**src/rtl/unidade_controle_multiciclo_pkg.sv**
```systemverilog
// Shared definitions for the multicycle control unit: state encodings, opcodes,
// datapath select codes and the strobe bundle. HALT constant only with CONTROLE_HALT_EN.
package unidade_controle_multiciclo_pkg;

   typedef enum logic [2:0] {
      BUSCA      = 3'd0,
      DECODIFICA = 3'd1,
      EXECUTA    = 3'd2,
      MEMORIA    = 3'd3,
      ESCRITA    = 3'd4,
      PARADO     = 3'd5
   } estado_t;

   localparam logic [2:0] OP_ADD = 3'b000;
   localparam logic [2:0] OP_SUB = 3'b001;
   localparam logic [2:0] OP_AND = 3'b010;
   localparam logic [2:0] OP_OR  = 3'b011;
   localparam logic [2:0] OP_LW  = 3'b100;
   localparam logic [2:0] OP_SW  = 3'b101;
   localparam logic [2:0] OP_BEQ = 3'b110;
   localparam logic [2:0] OP_J   = 3'b111;

   localparam logic [1:0] ALUOP_SOMA  = 2'b00;
   localparam logic [1:0] ALUOP_SUB   = 2'b01;
   localparam logic [1:0] ALUOP_FUNCT = 2'b10;

   localparam logic [1:0] SRCB_REGB = 2'b00;
   localparam logic [1:0] SRCB_UM   = 2'b01;
   localparam logic [1:0] SRCB_IMED = 2'b10;

   localparam logic [1:0] PCSRC_ALU    = 2'b00;
   localparam logic [1:0] PCSRC_ALUOUT = 2'b01;
   localparam logic [1:0] PCSRC_DESVIO = 2'b10;

   localparam logic [1:0] REGDST_RT    = 2'b00;
   localparam logic [1:0] REGDST_RD    = 2'b01;
   localparam logic [1:0] REGDST_CONST = 2'b10;

`ifdef CONTROLE_HALT_EN
   localparam logic [7:0] INSTR_HALT = 8'hFF;
`endif

   typedef struct packed {
      logic [1:0] reg_dst;
      logic       reg_write;
      logic       mem_read;
      logic       mem_write;
      logic       ir_write;
      logic       pc_write;
      logic       pc_write_cond;
      logic       iord;
      logic       alu_src_a;
      logic [1:0] alu_src_b;
      logic [1:0] alu_op;
      logic [1:0] pc_source;
      logic       mem_to_reg;
   } sinais_t;

   function automatic logic eh_tipo_r(input logic [2:0] op);
      return op[2] == 1'b0;
   endfunction

endpackage

```
**src/rtl/unidade_controle_multiciclo_temporizador_espera.sv**
```systemverilog
// Counts consecutive memory-wait cycles; limite_c flags the cycle the count reaches
// LIMITE_ESPERA (never when LIMITE_ESPERA is 0).
module temporizador_espera #(
   parameter int unsigned LIMITE_ESPERA = 15
) (
   input  logic clk,
   input  logic rst,
   input  logic limpa,
   input  logic habilita,
   output logic limite_c
);

   localparam int unsigned LARGURA = (LIMITE_ESPERA > 1) ? $clog2(LIMITE_ESPERA) : 1;

   logic [LARGURA-1:0] cnt_q, cnt_d;

   always_comb begin
      cnt_d = cnt_q;
      if (limpa) begin
         cnt_d = '0;
      end else if (habilita) begin
         cnt_d = cnt_q + LARGURA'(1);
      end
   end

   always_ff @(posedge clk or posedge rst) begin
      if (rst) begin
         cnt_q <= '0;
      end else begin
         cnt_q <= cnt_d;
      end
   end

   // cnt_q holds the waits already elapsed, so this cycle is wait number cnt_q+1
   assign limite_c = (LIMITE_ESPERA != 0) && habilita &&
                     (cnt_q == LARGURA'(LIMITE_ESPERA - 1));

endmodule

```
**src/rtl/unidade_controle_multiciclo.sv**
```systemverilog
// Multicycle control FSM for the 8-bit processor: opcode decode, memory handshake,
// wait timeout and retired-instruction counter. HALT decode enabled by CONTROLE_HALT_EN.
module unidade_controle_multiciclo
   import unidade_controle_multiciclo_pkg::*;
#(
   parameter int unsigned LIMITE_ESPERA = 15,
   parameter int unsigned LARGURA_CONT  = 8
) (
   input  logic                    Clock,
   input  logic                    Reset,
   input  logic [2:0]              Opcode,
   input  logic [7:0]              Instr,
   input  logic                    MemPronta,
   output logic [1:0]              RegDst,
   output logic                    RegWrite,
   output logic                    MemRead,
   output logic                    MemWrite,
   output logic                    IRWrite,
   output logic                    PCWrite,
   output logic                    PCWriteCond,
   output logic                    IorD,
   output logic                    ALUSrcA,
   output logic [1:0]              ALUSrcB,
   output logic [1:0]              ALUOp,
   output logic [1:0]              PCSource,
   output logic                    MemToReg,
   output logic [2:0]              Estado,
   output logic                    ErroMem,
   output logic [LARGURA_CONT-1:0] ContInstr
);

   estado_t                 estado_q, estado_d;
   logic                    erro_q, erro_d;
   logic [LARGURA_CONT-1:0] cont_q, cont_d;
   sinais_t                 sin_c, sin_s;
   logic                    retira;
   logic                    espera_c, limpa_c, limite_c;

`ifndef CONTROLE_HALT_EN
   logic unused_instr;
   assign unused_instr = ^Instr;
`endif

   assign espera_c = ((estado_q == BUSCA) || (estado_q == MEMORIA)) && !MemPronta;
   assign limpa_c  = (estado_d != estado_q) || limite_c;

   temporizador_espera #(
      .LIMITE_ESPERA(LIMITE_ESPERA)
   ) u_temporizador (
      .clk     (Clock),
      .rst     (Reset),
      .limpa   (limpa_c),
      .habilita(espera_c),
      .limite_c(limite_c)
   );

   always_comb begin
      sin_c    = '0;
      estado_d = estado_q;
      erro_d   = erro_q;
      cont_d   = cont_q;
      retira   = 1'b0;
      if (limite_c) begin
         // timeout: drop everything, restart at fetch, do not retire
         erro_d   = 1'b1;
         estado_d = BUSCA;
      end else begin
         case (estado_q)
            BUSCA: begin
               sin_c.mem_read = 1'b1;
               if (MemPronta) begin
                  sin_c.ir_write  = 1'b1;
                  sin_c.pc_write  = 1'b1;
                  sin_c.alu_src_b = SRCB_UM;
                  sin_c.alu_op    = ALUOP_SOMA;
                  sin_c.pc_source = PCSRC_ALU;
                  estado_d        = DECODIFICA;
               end
            end
            DECODIFICA: begin
               sin_c.alu_src_b = SRCB_IMED;
               sin_c.alu_op    = ALUOP_SOMA;
               estado_d        = EXECUTA;
            end
            EXECUTA: begin
`ifdef CONTROLE_HALT_EN
               if (Instr == INSTR_HALT) begin
                  estado_d = PARADO;
                  retira   = 1'b1;
               end else
`endif
               case (Opcode)
                  OP_ADD, OP_SUB, OP_AND, OP_OR: begin
                     sin_c.alu_src_a = 1'b1;
                     sin_c.alu_src_b = SRCB_REGB;
                     sin_c.alu_op    = ALUOP_FUNCT;
                     estado_d        = ESCRITA;
                  end
                  OP_LW, OP_SW: begin
                     sin_c.alu_src_a = 1'b1;
                     sin_c.alu_src_b = SRCB_IMED;
                     sin_c.alu_op    = ALUOP_SOMA;
                     estado_d        = MEMORIA;
                  end
                  OP_BEQ: begin
                     sin_c.alu_src_a     = 1'b1;
                     sin_c.alu_src_b     = SRCB_REGB;
                     sin_c.alu_op        = ALUOP_SUB;
                     sin_c.pc_write_cond = 1'b1;
                     sin_c.pc_source     = PCSRC_ALUOUT;
                     estado_d            = BUSCA;
                     retira              = 1'b1;
                  end
                  OP_J: begin
                     sin_c.pc_write  = 1'b1;
                     sin_c.pc_source = PCSRC_DESVIO;
                     estado_d        = BUSCA;
                     retira          = 1'b1;
                  end
                  default: estado_d = BUSCA;
               endcase
            end
            MEMORIA: begin
               sin_c.iord      = 1'b1;
               sin_c.mem_read  = (Opcode == OP_LW);
               sin_c.mem_write = (Opcode == OP_SW);
               if (MemPronta) begin
                  if (Opcode == OP_SW) begin
                     estado_d = BUSCA;
                     retira   = 1'b1;
                  end else begin
                     estado_d = ESCRITA;
                  end
               end
            end
            ESCRITA: begin
               sin_c.reg_write = 1'b1;
               if (eh_tipo_r(Opcode)) begin
                  sin_c.reg_dst = REGDST_RD;
               end else if (Opcode == OP_LW) begin
                  sin_c.reg_dst    = REGDST_RT;
                  sin_c.mem_to_reg = 1'b1;
               end else begin
                  sin_c.reg_write = 1'b0;
                  sin_c.reg_dst   = REGDST_CONST;
               end
               estado_d = BUSCA;
               retira   = 1'b1;
            end
            PARADO: begin
`ifndef CONTROLE_HALT_EN
               estado_d = BUSCA;
`endif
            end
            default: estado_d = BUSCA;
         endcase
      end
      if (retira) begin
         cont_d = cont_q + LARGURA_CONT'(1);
      end
   end

   always_ff @(posedge Clock or posedge Reset) begin
      if (Reset) begin
         estado_q <= BUSCA;
         erro_q   <= 1'b0;
         cont_q   <= '0;
      end else begin
         estado_q <= estado_d;
         erro_q   <= erro_d;
         cont_q   <= cont_d;
      end
   end

   // Reset silences every strobe at once, even mid-transfer
   assign sin_s = Reset ? '0 : sin_c;

   assign RegDst      = sin_s.reg_dst;
   assign RegWrite    = sin_s.reg_write;
   assign MemRead     = sin_s.mem_read;
   assign MemWrite    = sin_s.mem_write;
   assign IRWrite     = sin_s.ir_write;
   assign PCWrite     = sin_s.pc_write;
   assign PCWriteCond = sin_s.pc_write_cond;
   assign IorD        = sin_s.iord;
   assign ALUSrcA     = sin_s.alu_src_a;
   assign ALUSrcB     = sin_s.alu_src_b;
   assign ALUOp       = sin_s.alu_op;
   assign PCSource    = sin_s.pc_source;
   assign MemToReg    = sin_s.mem_to_reg;
   assign Estado      = estado_q;
   assign ErroMem     = erro_q;
   assign ContInstr   = cont_q;

endmodule

```
**config.mk**
```make
export PLATFORM = ihp-sg13g2
export DESIGN_NAME = unidade_controle_multiciclo
export DESIGN_NICKNAME = d
export VERILOG_FILES = /design/src/rtl/unidade_controle_multiciclo_pkg.sv /design/src/rtl/unidade_controle_multiciclo_temporizador_espera.sv /design/src/rtl/unidade_controle_multiciclo.sv
export SDC_FILE = /design/constraint.sdc
export NUM_CORES = 1
export LEC_CHECK = 0
export BUFFER_PORTS_ARGS = -buffer_cell sg13g2_buf_2
export CAP_MARGIN = 40
export CORE_AREA = 18 18 81 84
export CTS_CLUSTER_SIZE = 4
export DETAILED_ROUTE_END_ITERATION = 16
export DIE_AREA = 0 0 99 102
export PLACE_DENSITY = 0.74
export SETUP_SLACK_MARGIN = 0.15
export SYNTH_ARGS = -nofsm -noshare
export SYNTH_HDL_FRONTEND = slang
export SYNTH_SLANG_ARGS = --single-unit
```
**constraint.sdc**
```tcl
create_clock -name Clock -period 1.9 [get_ports Clock]
set_clock_uncertainty 0.2 [all_clocks]
set_input_delay 0.285 -clock Clock [delete_from_list [all_inputs] [get_ports Clock]]
set_output_delay 0.285 -clock Clock [all_outputs]
set_load 0.1 [all_outputs]
```
==> results.sh, run 1 <==
export IMPL_maxCapViolCount=0
export IMPL_start_util_pct=43.3
export IMPL_p_sw_share_pct=47.4
export IMPL_antenna_found_initial=0
export IMPL_num_fill_cells=234
export IMPL_synth_xor_area_share_pct=10.0
export IMPL_drc_errors=0
export IMPL_core_um2=4010
export IMPL_crit_slowest_cell="dfrbpq_2"
export IMPL_portBuffers=34
export IMPL_powerDensity_nw_per_um2=773
export IMPL_layout_drive_gt1_share_pct=36.8
export IMPL_ctsRootBufferMaster="buf_2"
export IMPL_syn_instance_count=113
export IMPL_synth_common_cells="dfrbpq_1, nand2_1, nor2_1, xnor2_1, inv_1"
export IMPL_clock_path_buffers=2
export IMPL_vias=911
export IMPL_overflow=0
export IMPL_grt_max_degree=9
export IMPL_drtPass1Iterations=4
export IMPL_synth_compound_area_share_pct=7.62
export IMPL_cts_sinks=16
export IMPL_synth_top_cells_by_area="dfrbpq_1, xnor2_1, nand2_1"
export IMPL_wl_per_cell_um=23.5
export IMPL_layout_cells_non_filler=155
export IMPL_period_share_pct=86.2
export IMPL_vias_per_cell=5.88
export IMPL_worstPathMaxFanout=8
export IMPL_cts_max_level=2
export IMPL_pwr_share_seq_pct=41.4
export IMPL_synthFlopType="dfrbpq_1"
export IMPL_hp_class="flop to flop"
export IMPL_maxSlewHeadroom_pct=89.1
export IMPL_timing_fmax_mhz=611
export IMPL_syn_area_um2=1740
export IMPL_required_ns=1.41
export IMPL_area_delta_synth_final_pct=24.7
export IMPL_tap_cells=0
export IMPL_crit_type="flop to primary output"
export IMPL_grt_total_usage_pct=5.48
export IMPL_grt_first_pass_wirelength_mm=6.01
export IMPL_yosys_area_share_simple_pct=30.6
export IMPL_busiest_layer="Metal2"
export IMPL_timing_final_hold_violations=0
export IMPL_cts_buffers=5
export IMPL_nNetsFinal=168
export IMPL_critPathLaunchType="flop"
export IMPL_ir_worst_vdd_mv=9.08
export IMPL_dr_first_iter_drc_count=73
export IMPL_crit_path_end_kind="primary output"
export IMPL_ctsHoldBuffers=0
export IMPL_tightest_slew_ns=0.272
export IMPL_yosysWarningCount=1
export IMPL_arrival_ns=1.15
export IMPL_avgSynthCellArea_um2=15.4
export IMPL_status="completed"
export IMPL_yosysTopAreaCellShare_pct=45.1
export IMPL_ys_seq_area_share_pct=45.1
export IMPL_num_rows=17
export IMPL_final_seq_area_um2=789
export IMPL_placed_cells=147
export IMPL_ys_types=24
export IMPL_use_metal3_pct=8.81
export IMPL_metal4_usage_pct=0
export IMPL_setup_viol=0
export IMPL_cp_cell_sequence="buf_1 > inv_1 > nand2_2 > nor2_2 > and2_2 > or2_2 > buf_4"
export IMPL_clkTransAtPathRegs_ns=0.05
export IMPL_antenna_left=0
export IMPL_clkPwrFrac_pct=8.6
export IMPL_slew_violations=0
export IMPL_finalWirelength_mm=3.64
export IMPL_multiInputGateArea_um2=885
export IMPL_crit_path_max_incr_delay_ns=0.23
export IMPL_synth_nets=127
export IMPL_first_global_vias=958
export IMPL_clk_latency_ns=0.18
export IMPL_die_h_um=102
export IMPL_dp_final_hpwl_mm=2.93
export IMPL_utilization_pct=54.1
export IMPL_routabilityCongestion=0.548
export IMPL_drv_fanout=0
export IMPL_n_antenna_cell=0
export IMPL_die_x_um=99
export IMPL_cts_tree="done"
export IMPL_power_frac_comb_pct=49.9
export IMPL_die_area_um2=10100
export IMPL_rsz0062_at_grt="true"
export IMPL_p_switching_mw=0.794
export IMPL_yosys_area_top_type="dfrbpq_1"
export IMPL_finalWorstPathRequiredPeriod_ns=1.64
export IMPL_leakagePower_nw=126
export IMPL_synth_most_common_cell="dfrbpq_1"
export IMPL_synth_seq_cells=16
export IMPL_synth_comb_area_leader="simple AND/OR/NAND/NOR gates"
export IMPL_synth_area_mux_share_pct=0
export IMPL_p_int_mw=0.882
export IMPL_metal2_usage_pct=13.5
export IMPL_io_pins=43
-- placed cells by master, fill, tap and decap left out --
| cell type | n |
|---|---|
| buf_2 | 37 |
| dfrbpq_1 | 13 |
| buf_1 | 11 |
| nand2_1 | 10 |
| xnor2_1 | 8 |
| inv_1 | 6 |
| nand3_1 | 6 |
| nor2_1 | 6 |
| o21ai_1 | 5 |
| and4_1 | 4 |
| xor2_1 | 4 |
| nand4_1 | 4 |
| nor4_1 | 4 |
| dfrbpq_2 | 3 |
| nand2b_1 | 3 |
| nor2b_2 | 3 |
| a21oi_1 | 3 |
| nor2_2 | 3 |
| nor3_1 | 2 |
| a221oi_1 | 2 |
| and2_1 | 2 |
| nand2_2 | 2 |
| a22oi_1 | 2 |
| nor3_2 | 2 |
| or2_1 | 1 |
| nor2b_1 | 1 |
| inv_2 | 1 |
| a21oi_2 | 1 |
| and3_1 | 1 |
| and4_2 | 1 |
| and2_2 | 1 |
| or2_2 | 1 |
| buf_4 | 1 |
| buf_8 | 1 |
-- metrics by stage --
step	instance area, um^2	total power [mW]	setup TNS (ns)	hold slack [ns]	setup slack, ns
5_1_grt	2170	1.77	0	0.111	0.149
3_5_place_dp	2090	1.53	0	0.0813	0.250
6_report	2170	1.68	0	0.102	0.262
2_1_floorplan	1800	1.37	-0.352	0.0946	-0.131
4_1_cts	2160	1.68	0	0.115	0.168
3_3_place_gp	2090	1.51	0	0.0722	0.272
-- final timing paths --
kind | cells after the start | to | slack (ns) | from
min in group asynchronous | 2 | Estado[1] | 0.13 | Reset
worst max-delay path | 7 | PCWrite | 0.26 | Estado[0]
worst max register to register | 6 | ContInstr[7] | 0.33 | Estado[1]
max in group asynchronous | 3 | ErroMem | 1.09 | Reset
worst min register to register | 1 | ContInstr[7] | 0.10 | ContInstr[7]
worst min-delay path | 1 | ContInstr[7] | 0.10 | ContInstr[7]
-- critical path: cells and delay by family, from the launching register on --
kind                   cells  cell delay [ns]
AND/OR/NAND/NOR            4             0.36
buffers and inverters      3             0.39
flip-flops                 1             0.23
-- flip-flops by register name, summed over array words and instances (netlist names) --
name,flops
ContInstr,8
u_temporizador.cnt_q,4
Estado,3
ErroMem,1
-- layer usage --
layer / vias to the layer above / wire [um]
Metal1: 477 / -
Metal2: 404 / 1860
Metal3: 30 / 1670
Metal4: 0 / 108
Metal5: - / 0
-- final cells by class --
type | instances | share of cell area [%]
multi-input combinational | 82 | 40.8
sequential | 16 | 36.4
timing repair buffer | 42 | 17.8
clock buffer | 8 | 3.10
inverter | 7 | 1.84
-- power groups by stage --
stage	Sequential [mW]	Clock, mW	Combinational (mW)
floorplan	0.954	0	0.417
global placement	0.695	0	0.818
detailed placement	0.702	0	0.830
CTS	0.695	0.149	0.833
global route	0.707	0.170	0.888
finish	0.694	0.145	0.837
-- cells by family (layout without fill, tap and decap cells) --
kind of cell	count (synthesis)	after routing
AOI/OAI and AO/OA	13	13
xor gates and xnor gates	12	12
buffers and inverters	15	57
DFF	16	16
and+or+nand+nor	57	57
-- timing repair --
item	in CTS	in global routing
endpoints found under the setup margin	0	3
resized for setup	0	3
setup buffers	0	0
(Power assumes the default switching activity.)
==> run 2, diff against run 1 <==
--- a/config.mk
+++ b/config.mk
@@ -5,13 +5,14 @@
 export SDC_FILE = /design/constraint.sdc
 export NUM_CORES = 1
 export LEC_CHECK = 0
+export ABC_AREA = 1
 export BUFFER_PORTS_ARGS = -buffer_cell sg13g2_buf_2
 export CAP_MARGIN = 40
 export CORE_AREA = 18 18 81 84
 export CTS_CLUSTER_SIZE = 4
 export DETAILED_ROUTE_END_ITERATION = 16
 export DIE_AREA = 0 0 99 102
-export PLACE_DENSITY = 0.74
+export PLACE_DENSITY = 0.83
 export SETUP_SLACK_MARGIN = 0.15
 export SYNTH_ARGS = -nofsm -noshare
 export SYNTH_HDL_FRONTEND = slang
==> results.sh, run 2 <==
export IMPL_status="completed"
export IMPL_p_int_mw=0.847
export IMPL_die_h_um=102
export IMPL_drv_fanout=0
export IMPL_cts_buffers=5
export IMPL_critPathLaunchType="flop"
export IMPL_dr_first_iter_drc_count=75
export IMPL_required_ns=1.41
export IMPL_synth_top_cells_by_area="dfrbpq_1, nand3_1, nand2_2"
export IMPL_grt_total_usage_pct=5.09
export IMPL_final_common_cell="buf_2"
export IMPL_clk_latency_ns=0.18
export IMPL_layout_drive_gt1_share_pct=43.1
export IMPL_fin_total_pwr_mw=1.58
export IMPL_clkPwrFrac_pct=9.2
export IMPL_die_x_um=99
export IMPL_area_delta_synth_final_pct=24.4
export IMPL_antenna_left=0
export IMPL_die_area_um2=10100
export IMPL_placed_cells=158
export IMPL_crit_path_end_kind="primary output"
export IMPL_largest_register_ffs=8
export IMPL_dp_final_hpwl_mm=2.92
export IMPL_arrival_ns=1.18
export IMPL_grt_max_degree=9
export IMPL_setup_viol=0
export IMPL_clock_path_buffers=2
export IMPL_powerDensity_nw_per_um2=715
export IMPL_ir_worst_vdd_mv=7.84
export IMPL_yosysTopAreaCellShare_pct=44.1
export IMPL_nNetsFinal=180
export IMPL_synth_most_common_cell="dfrbpq_1"
export IMPL_wl_per_cell_um=21.4
export IMPL_power_frac_comb_pct=48.9
export IMPL_rsz0062_at_grt="true"
export IMPL_ys_seq_area_share_pct=44.1
export IMPL_dr_wl_metal3_mm=1.27
export IMPL_p_sw_share_pct=46.3
export IMPL_synth_nets=139
export IMPL_wl_metal4_um=53
export IMPL_mostFrequentLayoutCells="buf_2, inv_1, dfrbpq_1, nand3_1, nand2_1"
export IMPL_ctsHoldBuffers=0
export IMPL_ctsRootBufferMaster="buf_2"
export IMPL_drc_errors=0
export IMPL_crit_type="flop to primary output"
export IMPL_grt_first_pass_wirelength_mm=5.70
export IMPL_vias_per_cell=5.33
export IMPL_first_global_vias=912
export IMPL_wirelength_metal2_mm=2.24
export IMPL_cts_tree="done"
export IMPL_yosysWarningCount=1
export IMPL_maxSlewHeadroom_pct=89.9
export IMPL_timing_final_hold_violations=0
export IMPL_syn_area_um2=1780
export IMPL_antenna_found_initial=0
export IMPL_n_antenna_cell=0
export IMPL_finalWirelength_mm=3.57
export IMPL_cts_sinks=16
export IMPL_start_util_pct=44.3
export IMPL_worstPathMaxFanout=6
export IMPL_tightest_slew_ns=0.252
export IMPL_hp_class="flop to flop"
export IMPL_drtPass1Iterations=4
export IMPL_finalWorstPathRequiredPeriod_ns=1.67
export IMPL_core_um2=4010
export IMPL_p_switching_mw=0.732
export IMPL_synth_seq_cells=16
export IMPL_ff2ff_path_depth=6
export IMPL_slew_violations=0
export IMPL_cts_max_level=2
export IMPL_io_pins=43
export IMPL_fin_setup_tns_ns=0
export IMPL_synth_common_cells="dfrbpq_1, inv_1, nand2_1, nand3_1, nor2_1"
export IMPL_vias=890
export IMPL_overflow=0
export IMPL_routabilityCongestion=0.470
export IMPL_layout_cells_non_filler=167
export IMPL_min_path_cells=1
export IMPL_pwr_share_seq_pct=41.9
export IMPL_maxCapViolCount=0
export IMPL_setup_ws_ns=0.231
export IMPL_num_rows=17
export IMPL_synthFlopType="dfrbpq_1"
export IMPL_tap_cells=0
export IMPL_yosys_area_top_type="dfrbpq_1"
export IMPL_syn_instance_count=125
export IMPL_clkTransAtPathRegs_ns=0.05
export IMPL_portBuffers=34
export IMPL_place_ws_ns=0.226
export IMPL_timing_fmax_mhz=599
export IMPL_utilization_pct=55.1
export IMPL_ys_types=20
export IMPL_period_share_pct=87.8
export IMPL_avgSynthCellArea_um2=14.2
export IMPL_leakagePower_nw=122
==> run 2: cell types whose count changed in the layout (fill, tap and decap cells not counted), moves of 3 or more <==
cell / previous run / this run
nand3_1: 6 / 13
nand4_1: 4 / 0
inv_1: 6 / 14
buf_1: 11 / 6
nor2b_1: 1 / 6
nor2_2: 3 / 7
nand2b_2: 0 / 3
nor4_1: 4 / 0
o21ai_1: 5 / 2
nand2_2: 2 / 11
and4_1: 4 / 0
==> run 2: per-stage QoR <==
stage	hold WS, ns	area [um^2]
detailed placement	0.0822	2130
finish	0.0922	2210
global placement	0.0803	2130
global route	0.112	2210
floorplan	0.126	1850
CTS	0.0973	2200
==> run 2: critical path, stage by stage (launching register included) <==
cell and delay, ns:
dfrbpq_2 0.24, inv_8 0.04, nand3_1 0.09, nand2_2 0.08, nand2_2 0.07, nand2_1 0.13
nor3_2 0.12, buf_2 0.24
==> run 2: worst paths after layout <==
check | slack, ns | startpoint | end
max | 0.23 | Estado[2] | MemWrite
min | 0.09 | ErroMem | ErroMem
max reg2reg | 0.56 | ContInstr[0] | ContInstr[7]
min reg2reg | 0.09 | ErroMem | ErroMem
max in group asynchronous | 1.06 | Reset | Estado[2]
min in group asynchronous | 0.41 | Reset | ContInstr[1]
==> run 2: cells by family after synthesis <==
family,share of synthesized area (%)
buf+inv,7.46
flops,44.1
xor+xnor,7.35
mux,1.02
compound gates,4.60
simple gates,35.4
==> run 2: final cells by class <==
type                    count  area, um^2
fillers                   241        1800
repair buffers             37         330
flip-flops and latches     16         789
clock buffers               8        67.1
inverters                  17         112
multi-input cells          89         911
==> run 2: timing repair <==
action / 4_1_cts / 5_1_grt
setup endpoints to repair: 0 / 6
resized for setup: 0 / 1
setup buffers: 0 / 1
==> run 2: power groups by stage <==
stage          combinational (mW)  clock [mW]  sequential (mW)
3_5_place_dp                0.772           0            0.669
5_1_grt                     0.821       0.167            0.673
6_report                    0.773       0.145            0.661
3_3_place_gp                0.761           0            0.660
4_1_cts                     0.774       0.150            0.662
2_1_floorplan               0.408           0            0.884
==> run 2: metal layers <==
metal / part of all wire (%) / track usage [%]
Metal2: 63 / 14.3
Metal4: 1.5 / 0
Metal3: 36 / 6.80
Metal5: 0 / 0
==> run 3, diff against run 2 <==
--- a/config.mk
+++ b/config.mk
@@ -6,8 +6,8 @@
 export NUM_CORES = 1
 export LEC_CHECK = 0
 export ABC_AREA = 1
-export BUFFER_PORTS_ARGS = -buffer_cell sg13g2_buf_2
-export CAP_MARGIN = 40
+export BUFFER_PORTS_ARGS = -buffer_cell sg13g2_buf_4
+export CAP_MARGIN = 20
 export CORE_AREA = 18 18 81 84
 export CTS_CLUSTER_SIZE = 4
 export DETAILED_ROUTE_END_ITERATION = 16
==> results.sh, run 3 (synthesized netlist as in run 2, its figures left out) <==
export IMPL_hold_slack_ns=0.0939
export IMPL_clk_latency_ns=0.18
export IMPL_num_fill_cells=220
export IMPL_crit_path_end_kind="primary output"
export IMPL_drc_errors=0
export IMPL_ctsHoldBuffers=0
export IMPL_timing_fmax_mhz=613
export IMPL_crit_type="flop to primary output"
export IMPL_tap_cells=0
export IMPL_cp_cell_sequence="nor2_2 > nand2_1 > nand2_2 > nand2_2 > nand2_1 > nor3_2 > buf_4"
export IMPL_worst_r2r_endpoint="u_temporizador.cnt_q[0]"
export IMPL_grt_first_pass_wirelength_mm=5.92
export IMPL_area_delta_synth_final_pct=35.9
export IMPL_overflow=0
export IMPL_postLayoutCellArea_um2=2410
export IMPL_clock_path_buffers=2
export IMPL_whs_endpoint="ErroMem"
export IMPL_start_util_pct=44.3
export IMPL_min_from="ErroMem"
export IMPL_placed_cell_area_um2=2320
export IMPL_grt_max_degree=9
export IMPL_maxCapViolCount=0
export IMPL_die_area_um2=10100
export IMPL_leakagePower_nw=117
export IMPL_n_antenna_cell=0
export IMPL_path_delay_family="simple AND/OR/NAND/NOR gates"
export IMPL_fin_setup_tns_ns=0
export IMPL_arrival_ns=1.15
export IMPL_final_common_cell="buf_4"
export IMPL_ctsRootBufferMaster="buf_2"
export IMPL_antenna_left=0
export IMPL_worstPathMaxFanout=8
export IMPL_tightest_slew_ns=0.234
export IMPL_vias=899
export IMPL_r2r_start="Estado[2]"
export IMPL_cts_max_level=2
export IMPL_dr_first_iter_drc_count=50
export IMPL_antenna_found_initial=0
export IMPL_core_um2=4010
export IMPL_largest_register_ffs=8
export IMPL_grt_total_usage_pct=5.43
export IMPL_layout_drive_gt1_share_pct=42.6
export IMPL_min_path_cells=1
export IMPL_finalWirelength_mm=3.68
export IMPL_drtPass1Iterations=4
export IMPL_setup_viol=0
export IMPL_dp_final_hpwl_mm=3.08
export IMPL_required_ns=1.41
export IMPL_reg2reg_slack_ns=0.57
export IMPL_timing_final_hold_violations=0
export IMPL_routabilityCongestion=0.470
export IMPL_nNetsFinal=182
export IMPL_status="completed"
export IMPL_mostFrequentLayoutCells="buf_4, inv_1, dfrbpq_1, nand2_1, nand3_1"
export IMPL_cts_sinks=16
export IMPL_ff2ff_path_depth=10
export IMPL_powerDensity_nw_per_um2=680
export IMPL_die_x_um=99
export IMPL_vias_per_cell=5.32
export IMPL_rsz0062_at_grt="false"
export IMPL_drv_fanout=0
export IMPL_path_buf_inv=1
export IMPL_cts_buffers=5
export IMPL_slew_violations=0
export IMPL_io_pins=43
export IMPL_hp_class="flop to flop"
export IMPL_maxSlewHeadroom_pct=90.7
export IMPL_clkTransAtPathRegs_ns=0.05
export IMPL_critPathLaunchType="flop"
export IMPL_crit_slowest_cell="dfrbpq_2"
export IMPL_cts_tree="done"
export IMPL_wl_per_cell_um=21.8
export IMPL_ir_worst_vdd_mv=3.67
export IMPL_die_h_um=102
export IMPL_portBuffers=34
export IMPL_num_rows=17
export IMPL_crit_path_max_incr_delay_ns=0.24
export IMPL_startpoint="Estado[0]"
export IMPL_period_share_pct=85.8
export IMPL_first_global_vias=896
export IMPL_finalWorstPathRequiredPeriod_ns=1.63
## run 3: changes by cell type in the layout (fill, tap and decap cells not counted)
cell     before  now
buf_1         6    7
nand2_1      12   13
buf_2        39    5
buf_4         0   35
nand2_2      11   10
## run 3: layout make-up
class	instances	area [um^2]	share of cell area (%)
Timing Repair Buffer	39	537	22.3
Inverter	17	112	4.66
Clock buffer	8	67.1	2.78
Multi-Input combinational cell	89	907	37.6
Sequential cell	16	789	32.7
## run 3: report_power, final
group,internal (mW),switching (mW)
clock,0.0695,0.0711
sequential,0.585,0.0762
combinational,0.250,0.588
## run 3: worst max-delay path by stage
stage / end / cells after the start
final: MemWrite / 7
after global routing: MemWrite / 7
after CTS: MemWrite / 6
after detailed placement: MemRead / 7
after global placement: MemRead / 7
after floorplan: PCWrite / 4
## run 3: worst reg2reg max path, stage by stage (launching register included)
cell and delay [ns]:
dfrbpq_2 0.24, inv_8 0.04, nand3_1 0.07, buf_4 0.11
buf_1 0.08, nor2_2 0.04, a21oi_1 0.10, nand2_1 0.08
a21oi_1 0.09, nand2_2 0.09, nor2b_1 0.07
## run 3: metal layers
metal	vias up	part of all wire (%)	GRT usage (%)	wire length, um
Metal1	490	-	-	-
Metal2	385	63	15.7	2330
Metal3	24	34	6.99	1260
Metal4	0	2.6	0	94
Metal5	-	0	0	0
## run 3: timing repair
item	CTS	global route
endpoints found under the hold margin	0	0
gates resized for setup	0	0
setup buffers	0	3
endpoints found under the setup margin	0	3
## run 3: stage by stage
step	worst slack (ns)	instances	util [%]	total power [mW]
floorplan	0.0837	125	-	1.29
global placement	0.318	158	57.8	1.48
detailed placement	0.281	158	57.8	1.50
CTS	0.180	166	59.5	1.64
global route	0.154	169	60.2	1.72
finish	0.269	169	60.2	1.64
